**src/rtl/pwm_compare_cnt_wrap_det.sv**
```systemverilog
// Counter wrap detector: flags a wrap when the count drops below the previous sample.
// Reusable by any consumer of a free-running counter.
module cnt_wrap_det #(
    parameter int unsigned Bits = 8
) (
    input  logic            clk,
    input  logic            clr,
    input  logic [Bits-1:0] cnt_q,
    output logic            wrap_det_c
);

    logic [Bits-1:0] q_prev;

    // q_prev clears to 0 so the first count after reset can never look like a wrap
    always_ff @(posedge clk) begin
        if (clr) begin
            q_prev <= '0;
        end else begin
            q_prev <= cnt_q;
        end
    end

    assign wrap_det_c = (cnt_q < q_prev);

endmodule

```
**src/rtl/pwm_compare.sv**
```systemverilog
// PWM comparator: compares the counter against a duty value that only changes at a
// counter wrap, with a valid/ready shadow register for new duty values.
module pwm_compare #(
    parameter int unsigned Bits   = 8,
    parameter bit          INVERT = 1'b0
) (
    input  logic          CLK,
    input  logic          CLR,
    input  logic          EN,
    input  logic [Bits-1:0] CNT_Q,
    input  logic [Bits:0] DUTY_IN,
    input  logic          DUTY_VLD,
    output logic          DUTY_RDY,
    output logic          PWM_OUT,
    output logic          WRAP,
    output logic [Bits:0] DUTY_ACT
);

    localparam int unsigned DW      = Bits + 1;
    localparam logic [0:0]  IDLE    = 1'b0;
    localparam logic [0:0]  PENDING = 1'b1;

    logic [0:0]    state;
    logic [0:0]    state_nxt;
    logic [DW-1:0] shadow;
    logic [DW-1:0] shadow_nxt;
    logic [DW-1:0] active;
    logic [DW-1:0] active_nxt;
    logic [DW-1:0] duty_eff_c;
    logic          wrap_det_c;
    logic          pwm_nxt_c;

    cnt_wrap_det #(
        .Bits(Bits)
    ) u_wrap_det (
        .clk       (CLK),
        .clr       (CLR),
        .cnt_q     (CNT_Q),
        .wrap_det_c(wrap_det_c)
    );

    // Duty handshake FSM: accept only in IDLE, promote shadow to active on a wrap
    always_comb begin
        state_nxt  = state;
        shadow_nxt = shadow;
        active_nxt = active;
        case (state)
            IDLE: begin
                if (DUTY_VLD) begin
                    shadow_nxt = DUTY_IN;
                    state_nxt  = PENDING;
                end
            end
            PENDING: begin
                if (wrap_det_c) begin
                    active_nxt = shadow;
                    state_nxt  = IDLE;
                end
            end
            default: state_nxt = IDLE;
        endcase
    end

    // The promoted value already governs the first count of the new period
    assign duty_eff_c = (state == PENDING && wrap_det_c) ? shadow : active;
    assign pwm_nxt_c  = INVERT ^ (EN & ({1'b0, CNT_Q} < duty_eff_c));

    always_ff @(posedge CLK) begin
        if (CLR) begin
            state   <= IDLE;
            shadow  <= '0;
            active  <= '0;
            PWM_OUT <= INVERT;
            WRAP    <= 1'b0;
        end else begin
            state   <= state_nxt;
            shadow  <= shadow_nxt;
            active  <= active_nxt;
            PWM_OUT <= pwm_nxt_c;
            WRAP    <= wrap_det_c;
        end
    end

    assign DUTY_RDY = ~state[0];
    assign DUTY_ACT = active;

endmodule

```
**config.mk**
```make
export PLATFORM = asap7
export DESIGN_NAME = pwm_compare
export DESIGN_NICKNAME = d
export VERILOG_FILES = /design/src/rtl/pwm_compare_cnt_wrap_det.sv /design/src/rtl/pwm_compare.sv
export SDC_FILE = /design/constraint.sdc
export NUM_CORES = 1
export LEC_CHECK = 0
export BUFFER_PORTS_ARGS = -buffer_cell BUFx2_ASAP7_75t_R
export CORE_MARGIN = 1
export CORE_UTILIZATION = 62
export CORNER = WC
export CTS_BUF_LIST = BUFx4_ASAP7_75t_R BUFx8_ASAP7_75t_R
export CTS_CLUSTER_DIAMETER = 20
export DETAILED_ROUTE_END_ITERATION = 6
export PLACE_DENSITY_LB_ADDON = 0.25
export SLEW_MARGIN = 20
export SYNTH_ARGS = -nofsm -noshare
export SYNTH_HDL_FRONTEND = slang
export SYNTH_HIERARCHICAL = 1
export SYNTH_MINIMUM_KEEP_SIZE = 0
export SYNTH_SLANG_ARGS = --single-unit
export TNS_END_PERCENT = 20
```
**constraint.sdc**
```tcl
# times in ps, capacitances in fF
create_clock -name CLK -period 1360 [get_ports CLK]
set_input_delay 136 -clock CLK [delete_from_list [all_inputs] [get_ports CLK]]
set_output_delay 136 -clock CLK [all_outputs]
set_load 5 [all_outputs]
```
; ---- Word level (Yosys, flattened, before mapping)
; Cells that the tools add are included.
[totals]
word_cells = 17
romBits = 0
ff_bits = 29
ramBits = 0
memories = 0
latchBits = 0
input_bits = 21
output_inout_bits = 12
[classes]
n_addsub = 0
n_eq_ne = 0
magnitude_cmp = 2
mux = 4
shifts = 0
bitwise_logic = 2
div = 0
multipliers = 0
n_reduce_logical = 3
[ops]
columns = cell, n
row1 = 8-bit by 9-bit less-than comparator with 1-bit output, 1
row2 = 9-bit 2-to-1 mux, 1
row3 = 8-bit less-than comparator, 1
row4 = 2-bit AND reduction, 2
row5 = 1-bit 2-to-1 mux, 2
row6 = 1-bit one-hot mux with 2 select lines, 1
row7 = 1-bit bitwise AND, 1
row8 = 1-bit logical AND, 1
row9 = 1-bit NOT, 1

; ---- Longest topological paths before layout
; Gate-level depths: netlist (run 1).
[logic_depth]
word_depth = 5
depth_mapped = 11
mapped_depth_nobuf = 10

; ---- By module
; The synthesis (run 1) kept the hierarchy.
[by_module_without_submodules]
columns = module, seq_area_each_um2, instances, area_per_inst_um2, cells_each
row1 = pwm_compare, 6.124, 1, 17.248, 141
row2 = cnt_wrap_det, 2.333, 1, 5.220, 33

; ---- Worst setup path after synthesis (run 1)
; No wires, ideal clock.
[synth_path]
path_type = input to register
startpoint = input CNT_Q[7]
endpoint = register PWM_OUT
required_ps = 1330.1
arrival_ps = 593.2
slack_ps = 736.9
cell_stages = 11
n_path_buf = 1
cell_sequence = XOR2x1 > OA211x2 > OA211x2 > AOI211x1 > BUFx12f > INVx5 > OA21x2 > OR3x1 > OA211x2 > OA211x2 > AOI211x1
[synth_via]
elab_chain_len = 5
[synth_rtl]
columns = element, line
row1 = start: declaration, pwm_compare.sv:10  ; input logic [Bits-1:0] CNT_Q,
row2 = 8-bit less-than comparator, pwm_compare_cnt_wrap_det.sv:23  ; assign wrap_det_c = (cnt_q < q_prev);
row3 = via wrap_det_c, pwm_compare.sv:30  ; logic wrap_det_c;
row4 = 1-bit logical AND, pwm_compare.sv:65  ; assign duty_eff_c = (state == PENDING && wrap_det_c) ? shadow : active;
row5 = 9-bit 2-to-1 mux, pwm_compare.sv:65
row6 = 8-bit by 9-bit less-than comparator with 1-bit output, pwm_compare.sv:66  ; assign pwm_nxt_c = INVERT ^ (EN & ({1'b0, CNT_Q} < duty_eff_c));
row7 = 1-bit bitwise AND, pwm_compare.sv:66
row8 = end signal: assignment, pwm_compare.sv:79  ; PWM_OUT <= pwm_nxt_c;
row9 = end: declaration, pwm_compare.sv:14  ; output logic PWM_OUT,
; The timed path passes the listed nets, and every way through them passes these cells.
; A chain may end at the register's enable or synchronous reset.

; ---- Worst setup path after layout (run 1)
; Same ends and word-level chain as after synthesis.

==> results by group, run 1 <==
Yosys
  • Simple-gate portion of the synthesized area: between 20% and 30%
  • Mapped Cells: approximately 170
  • Synth top area share: a little under two fifths
  • Synth Register Bits: 29
  • Synth area leader: DFFHQNx1
  • Post-Syn Area: 22.5 µm²
  • Syn_nets: roughly 200
  • Post-synthesis cell type count: 31
  • Top post-synthesis cells by area: DFFHQNx1 (38%), OA211x2 (8.8%), AND2x2 (5.5%), NAND2x1 (4.7%), BUFx2 (4.2%)
  • Xor/xnor share of the synthesized area: ~3.6%
  • Compound-gate portion of the synthesized area: roughly 20%
  • Number of synthesis warnings: 33
  • Largest family of logic cells by synthesized area: simple AND/OR/NAND/NOR gates
  • Post-synthesis sequential area ratio: 37.6%
  • Adder-Cell Fraction of Synth Area: ~2.3%
  • Mapped Avg Cell Area: between 0.1 and 0.15 µm²

Global routing
  • Total GRT Usage: under 10%
  • First-pass GRT wire length: 646 µm
  • Grt ovf: 0
  • Vias in the first global route: 1531
  • GRT M4 Usage: ~4.1%
  • Pin count of the biggest net entering global routing: 20
  • Grt M2 use: between 15 and 20%
  • M3 global-route usage: 14.9%
  • Most heavily used metal layer in global routing: M2

CTS
  • H-tree depth: 2
  • Reg clk slew, reported paths: 27 ps
  • TritonCTS clock tree: built
  • CTS buffer count: 5
  • Resized cells post-CTS: 0
  • Post-CTS Hold Buffers: 0
  • Post-CTS Setup Inserts: 0
  • Clock Path Buffers: 2
  • Worst-skew pair later-pin latency: 76 ps
  • Clock sink count: 29
  • Root Driver: BUFx4

Worst setup path
  • Worst reg2reg path depth: 11
  • Crit path max-delay family: compound AO/OA/AOI/OAI gates
  • Most frequent CP cell: OA211x2
  • Crit-path cells: BUFx2 > XOR2x1 > OA211x2 > OA211x2 > AOI211x1 > BUFx2 > INVx5 > OA21x2 > OR3x1 > OA211x2 > OA211x2 > AOI211x1
  • Critical Path AT: between 700 and 800 ps
  • Worst setup EP type: flop
  • Crit-path max FO: 18
  • Critical path endpoint: PWM_OUT
  • FF-to-FF Start: u_wrap_det/q_prev[7]
  • Worst R2R End: PWM_OUT
  • Worst reg-to-reg setup slack: a little over 700 ps
  • Startpoint Class: input pin
  • Critical path depth in cells: 12
  • Worst setup startpoint: CNT_Q[7]
  • Slowest CP cell: BUFx2
  • Peak per-stage delay on the critical path: about 73 ps
  • Required time of the critical path: ~1400 ps
  • WS Path Type: in2reg
  • CP Buf/Inv Count: 3

Place
  • PortBufs: 32
  • Post-DP HPWL: about 300 µm
  • Dpl cell area: ~25 µm²
  • Final Wtd Congestion: slightly below 0.5
  • Placed cells: about 230

Drt
  • Detailed-route via count: between 1500 and 2000
  • Routed WL: between 300 and 400 µm
  • Wl on M2: about 150 µm
  • DRT antenna net count: 0
  • Routed wl M3: ~180 µm
  • WL/cell: about 1.6 µm
  • M4 Wirelength: ~40 µm
  • Number of remaining DRC errors: 0
  • DR pass1 iterations: 2
  • Vias per Instance: around 6.3
  • DR iter-0 viols: 33

Run
  • Number of max-cap violations: 0

Die
  • DIE WIDTH: ~8 µm
  • Row cnt: 21
  • Initial core utilization: 66.7%
  • Io pins: 33
  • Die Y: ~8 µm
  • Core box area: between 30 and 40 µm²
  • Die area: approximately 64 µm²

STA
  • RSZ-0062 raised after global routing: false
  • Setup Skew: roughly 3.9 ps
  • Max Fclk: 1540 MHz
  • Setup-failing EPs final: 0
  • Tcrit/Tclk final: 47.7%
  • Worst Max-Slew Pin Slew: ~160 ps
  • Hold slack: slightly above 90 ps
  • Final number of hold-violating endpoints: 0
  • Final TNS setup: 0 ps
  • Final max-slew violation count: 0
  • Worst slew margin: between 40% and 50%
  • Fin crit period: ~650 ps

Power and ir drop
  • Pwr Density: approximately 1900 nW/µm²
  • Leakage: ~290 nW
  • Total power: 0.0497 mW
  • Max VDD drop: between 500 and 600 µV

Final layout
  • Layout Cells excl Fill: 241
  • Final nets: 219
  • Filler Cells Inserted: between 150 and 200
  • Syn-to-layout area delta: 13.5%
  • Final instance area: 25.5 µm²
  • Antenna Cells: 0
  • Fraction of layout cells with a size suffix above 1: between 40% and 50%

Outcome
  • Status: complete, no violations

Hold path
  • Hold_sp: CNT_Q[0]
  • Hold/Removal Path Class: in2reg
[layer usage]
| layer | vias to the layer above | share of wire [%] |
|---|---|---|
| M1 | 633 | - |
| M2 | 789 | 39 |
| M3 | 86 | 46 |
| M4 | 21 | 10 |
| M5 | 0 | 4.7 |
| M6 | 0 | 0 |
| M7 | - | 0 |
[layout by cell type, fill, tap and decap left out]
cell and instances:
OR4x1 3, AO21x1 7, NAND2x1 12, BUFx2 33, AOI211x1 2, XOR2x1 1, AO211x2 1, NAND2x2 1
AND3x1 9, INVx1 19, OR2x2 2, OA211x2 17, AND5x1 1, AOI21x1 1, AND4x1 6, AND2x2 14
INVx2 1, OA21x2 6, BUFx4 8, OAI21x1 1, XOR2x2 4, MAJx2 4, NOR2x1 6, AO22x1 2
INVx5 1, OR3x1 4, NOR3x1 3, AOI221x1 1, DFFHQNx1 29
[through the flow]
stage	utilization (%)	setup WS (ps)
2_1_floorplan	-	737
3_3_place_gp	73.3	648
3_5_place_dp	73.3	630
4_1_cts	75.7	712
5_1_grt	75.7	698
6_report	75.7	711
[worst min-delay path by stage]
stage                                 endpoint  slack [ps]  cells after the start
after floorplan                    DUTY_ACT[2]         102                      2
after global placement             DUTY_ACT[2]         109                      2
after detailed placement           DUTY_ACT[2]         110                      2
after CTS                 u_wrap_det/q_prev[0]          93                      2
after global routing      u_wrap_det/q_prev[0]          91                      2
final                     u_wrap_det/q_prev[0]          94                      2
[cells in the mapped netlist (all sizes together)]
master  count
DFFHQN     29
INV        21
OA211      17
BUF        16
AND2       14
NAND2      13
AND3        9
AO21        7
AND4        6
NOR2        6
OA21        6
XOR2        5
MAJ         4
OR3         4
NOR3        3
OR4         3
AO22        2
AOI211      2
OR2         2
AND5        1
AO211       1
AOI21       1
AOI221      1
OAI21       1
[cell type report]
type / count / area (µm²) / area share (%)
Multi-Input combinational cell: 108 / 11.6 / 45.5
Sequential cell: 29 / 8.46 / 33.2
Timing Repair Buffer: 33 / 2.41 / 9.43
Tap cell: 42 / 1.22 / 4.80
Inverter: 21 / 0.991 / 3.89
Clock buffer: 8 / 0.816 / 3.20
[cell families after synthesis]
| group | count (synthesis) |
|---|---|
| adder cells (fa/ha/maj) | 4 |
| flip-flops | 29 |
| AO/OA/AOI/OAI | 38 |
| AND/OR/NAND/NOR | 61 |
| XOR/XNOR | 5 |
| buffers and inverters | 37 |
[registers in the layout, summed over array words and instances, names as in the netlist]
name and flops:
state 1, DUTY_ACT 9, shadow 9, WRAP 1, u_wrap_det/q_prev 8, PWM_OUT 1
[where the power goes]
group          internal, mW  total, mW  switching (mW)  leakage [nW]
logic               0.00598     0.0124         0.00626           194
clock network       0.00820     0.0144         0.00617          13.2
registers            0.0216     0.0229         0.00116          80.3
total                0.0358     0.0497          0.0136           287
No activity file was read; power rests on OpenSTA's default activity.
==> run 2: changes to the inputs <==
ABC_AREA = 1   (was default)
CORE_UTILIZATION = 58   (was 62)
clock period = 660 ps   (was 1360 ps; I/O delays follow)
==> run 2 against run 1 <==
Effect of this change:
- first-iteration DRC count is 27% lower
- non-clock buffer count is 1 lower
- synthesized cell count is 21% higher
- count of clock-buffer cells in the layout is 1 lower
- largest cell class unchanged
- flip-flop and latch count stayed put
- critical endpoint unchanged
- critical path type is now reg2reg
- design area is 15% higher
- die area is 18% higher
- sequential share of layout area is 4.2 points lower
- utilization is 7.8 points lower
- worst hold slack worse by 69 ps
==> results by group, run 2 <==
Power and ir drop
  • NetSw: 0.0332 mW (was 0.0136 mW)
  • Max VDD drop: 859 µV (was 576 µV)
  • Net Sw Frac: 31.1% (was 27.4%)
  • Gate power share: 26.9% (was 25.0%)
  • Internal power: 0.0734 mW (was 0.0358 mW)
  • Flop pwr share: 44.2% (was 46.0%)
  • Clk network pwr share: 28.9% (was 29.0%)
  • Leakage: 317 nW (was 287 nW)
  • Pwr Density: 3660 nW/µm² (was 1950 nW/µm²)

Die
  • Die area: 76.0 µm² (was 64.3 µm²)
  • Core box area: 43.0 µm² (was 33.7 µm²)
  • Initial core utilization: 60.8% (was 66.7%)
  • Die Y: 8.72 µm (was 8.02 µm)
  • Row cnt: 24 (was 21)
  • Io pins: 33 (unchanged)
  • DIE WIDTH: 8.72 µm (was 8.02 µm)

Worst setup path
  • Worst setup EP type: flop (unchanged)
  • WS Path Type: reg2reg (was in2reg)
  • Startpoint Class: flop (was input pin)
  • Critical Path AT: 621 ps (was 703 ps)
  • Required time of the critical path: 716 ps (was 1414 ps)
  • Crit-path max FO: 8 (was 18)

Place
  • Post-DP HPWL: 304 µm (was 301 µm)
  • Placed cells: 275 (was 233)
  • PortBufs: 32 (unchanged)
  • Final Wtd Congestion: 0.490 (was 0.496)

CTS
  • Worst-skew pair later-pin latency: 77 ps (was 76 ps)
  • Clock Path Buffers: 2 (unchanged)
  • Reg clk slew, reported paths: 29 ps (was 27 ps)
  • TritonCTS clock tree: built (unchanged)
  • Resized cells post-CTS: 0 (unchanged)
  • Clock sink count: 29 (unchanged)
  • Post-CTS Hold Buffers: 0 (unchanged)
  • H-tree depth: 2 (unchanged)
  • CTS buffer count: 5 (unchanged)
  • Post-CTS Setup Inserts: 0 (unchanged)
  • Root Driver: BUFx4 (unchanged)

Yosys
  • Synth top area share: 32.3% (was 37.6%)
  • Post-synthesis sequential area ratio: 32.3% (was 37.6%)
  • Most frequent cell after synthesis: NAND2x1 (was DFFHQNx1)
  • Syn_nets: 232 (was 195)
  • Synth Register Bits: 29 (unchanged)
  • Top post-synthesis cells by area: DFFHQNx1 (32%), NAND2x1 (10%), OAI21x1 (8.5%), NOR2x1 (7.7%), AOI21x1 (5.8%) (was DFFHQNx1 (38%), OA211x2 (8.8%), AND2x2 (5.5%), NAND2x1 (4.7%), BUFx2 (4.2%))
  • Mapped Cells: 211 (was 174)
  • Main synth FF type: DFFHQNx1 (unchanged)
  • Synth area leader: DFFHQNx1 (unchanged)
  • FFs w/ async S/R, synth: 0% (unchanged)
  • Mapped Avg Cell Area: 0.124 µm² (was 0.129 µm²)
  • Post-Syn Area: 26.2 µm² (was 22.5 µm²)
  • Post-synthesis cell type count: 22 (was 31)
  • Commonest cells in the netlist: NAND2x1 (30), DFFHQNx1 (29), INVx1 (29), NOR2x1 (23), OAI21x1 (19) (was DFFHQNx1 (29), INVx1 (19), OA211x2 (17), AND2x2 (14), BUFx2 (13))
  • Number of synthesis warnings: 33 (unchanged)

Drt
  • Routed wl M3: 172 µm (was 178 µm)
  • Wl on M2: 148 µm (unchanged)
  • M4 Wirelength: 24 µm (was 39 µm)
  • Detailed-route via count: 1566 (was 1529)
  • DRT antenna net count: 0 (unchanged)
  • Vias per Instance: 5.53 (was 6.34)
  • DR iter-0 viols: 24 (was 33)
  • Routed WL: 369 µm (was 384 µm)
  • Number of remaining DRC errors: 0 (unchanged)
  • Max layer used: M5 (unchanged)
  • DR pass1 iterations: 2 (unchanged)
  • WL/cell: 1.30 µm (was 1.59 µm)

Final layout
  • Antenna Cells: 0 (unchanged)
  • Fraction of layout cells with a size suffix above 1: 33.6% (was 46.2%)
  • Commonest cells after routing, fill and taps aside: BUFx2 (32), NAND2x1 (30), DFFHQNx1 (29), INVx1 (29), NOR2x1 (23) (was BUFx2 (33), DFFHQNx1 (29), INVx1 (19))
  • Layout Cells excl Fill: 283 (was 241)
  • Most common cell after layout, fill and taps aside: BUFx2 (unchanged)
  • Final nets: 255 (was 219)
  • Syn-to-layout area delta: 11.6% (was 13.5%)

STA
  • Setup-failing EPs final: 0 (unchanged)
  • Final number of hold-violating endpoints: 0 (unchanged)
  • RSZ-0062 raised after global routing: false (unchanged)
  • Worst Max-Slew Pin Slew: 211 ps (was 161 ps)
  • Tcrit/Tclk final: a little under nine tenths
  • Final max-slew violation count: 0 (unchanged)
  • Setup Skew: 4.75 ps (was 3.93 ps)
  • Final TNS setup: 0 ps (unchanged)
  • Fin crit period: 565 ps
  • Max Fclk: 1770 MHz
  • Worst slew margin: 34.0% (was 49.7%)

Global routing
  • Vias in the first global route: 1587 (was 1531)
  • Total GRT Usage: 6.59% (was 7.85%)
  • Pin count of the biggest net entering global routing: 19 (was 20)
  • Grt ovf: 0 (unchanged)
  • First-pass GRT wire length: 636 µm (was 646 µm)

Run
  • Number of max-cap violations: 0 (unchanged)

Hold path
  • Hold/Removal Path Class: in2reg (unchanged)

Outcome
  • Status: complete, no violations (unchanged)
## run 2: cell types whose count changed in the layout (fill, tap and decap cells not counted), moves of 4 or more
cell / previous run / this run
AND2x2: 14 / 7
AND3x1: 9 / 2
AND4x1: 6 / 0
AO21x1: 7 / 3
AOI21x1: 1 / 13
INVx1: 19 / 29
MAJx2: 4 / 0
NAND2x1: 12 / 30
NAND2x2: 1 / 9
NOR2x1: 6 / 23
OA211x2: 17 / 10
OAI21x1: 1 / 19
OR3x1: 4 / 0
## run 2: worst paths after layout
path / endpoint / cells after the start / from / slack, ps
setup / recovery: PWM_OUT / 12 / u_wrap_det/q_prev[7] / 95
hold / removal: u_wrap_det/q_prev[0] / 3 / CNT_Q[0] / 24
hold reg to reg: DUTY_ACT[6] / 2 / DUTY_ACT[6] / 98
setup reg to reg: PWM_OUT / 12 / u_wrap_det/q_prev[7] / 95
## run 2: kinds of logic (layout without fill, tap and decap cells)
logic type	Yosys count	after routing	synth area share, %
buffers and inverters	47	71	11.7
and+or+nand+nor	79	79	30.0
AOI/OAI and AO/OA	48	48	20.9
DFF	29	29	32.3
xor gates and xnor gates	8	8	5.07
## run 2: per-stage QoR
stage	setup WS [ps]	hold slack (ps)	power, mW	instance area, µm²	util, %
2_1_floorplan	164	69.4	0.0749	26.2	-
3_3_place_gp	83.5	96.7	0.0775	28.4	65.9
5_1_grt	73.7	22.1	0.111	29.2	67.9
6_report	95.2	24.1	0.107	29.2	67.9
3_5_place_dp	78.8	97.2	0.0777	28.4	65.9
4_1_cts	92.5	23.4	0.108	29.2	67.9
## run 2: layout make-up
cell class	instances	area, µm²
timing repair buffer	32	2.33
fill	275	13.8
inverter	31	1.53
tap	48	1.40
clock buffer	7	0.787
clock inverter	1	0.0729
multi-input combinational	135	14.7
sequential	29	8.46
## run 2: power groups by stage
| stage | clock (mW) | combinational, mW | sequential, mW |
|---|---|---|---|
| after CTS | 0.0313 | 0.0291 | 0.0473 |
| after floorplan | 0 | 0.0268 | 0.0481 |
| after global placement | 0 | 0.0288 | 0.0487 |
| after detailed placement | 0 | 0.0290 | 0.0487 |
| after global routing | 0.0330 | 0.0303 | 0.0474 |
| final | 0.0309 | 0.0288 | 0.0473 |
## run 2: critical path, cell delays in order (launching register included)
cell and delay [ps]:
DFFHQNx1 102, XOR2x1 52, NAND2x2 27, NOR2x1 22
AOI21x1 79, INVx6 39, NOR2x2 52, NOR2x1 46
NOR2x1 37, NOR2x1 25, OAI21x1 24, OAI21x1 18
OAI21x1 19
## run 2: routing by layer
metal	up-vias	track usage [%]
M6	0	0
M5	0	3.42
M2	794	14.0
M4	23	2.68
M7	-	0
M1	691	-
M3	58	12.3
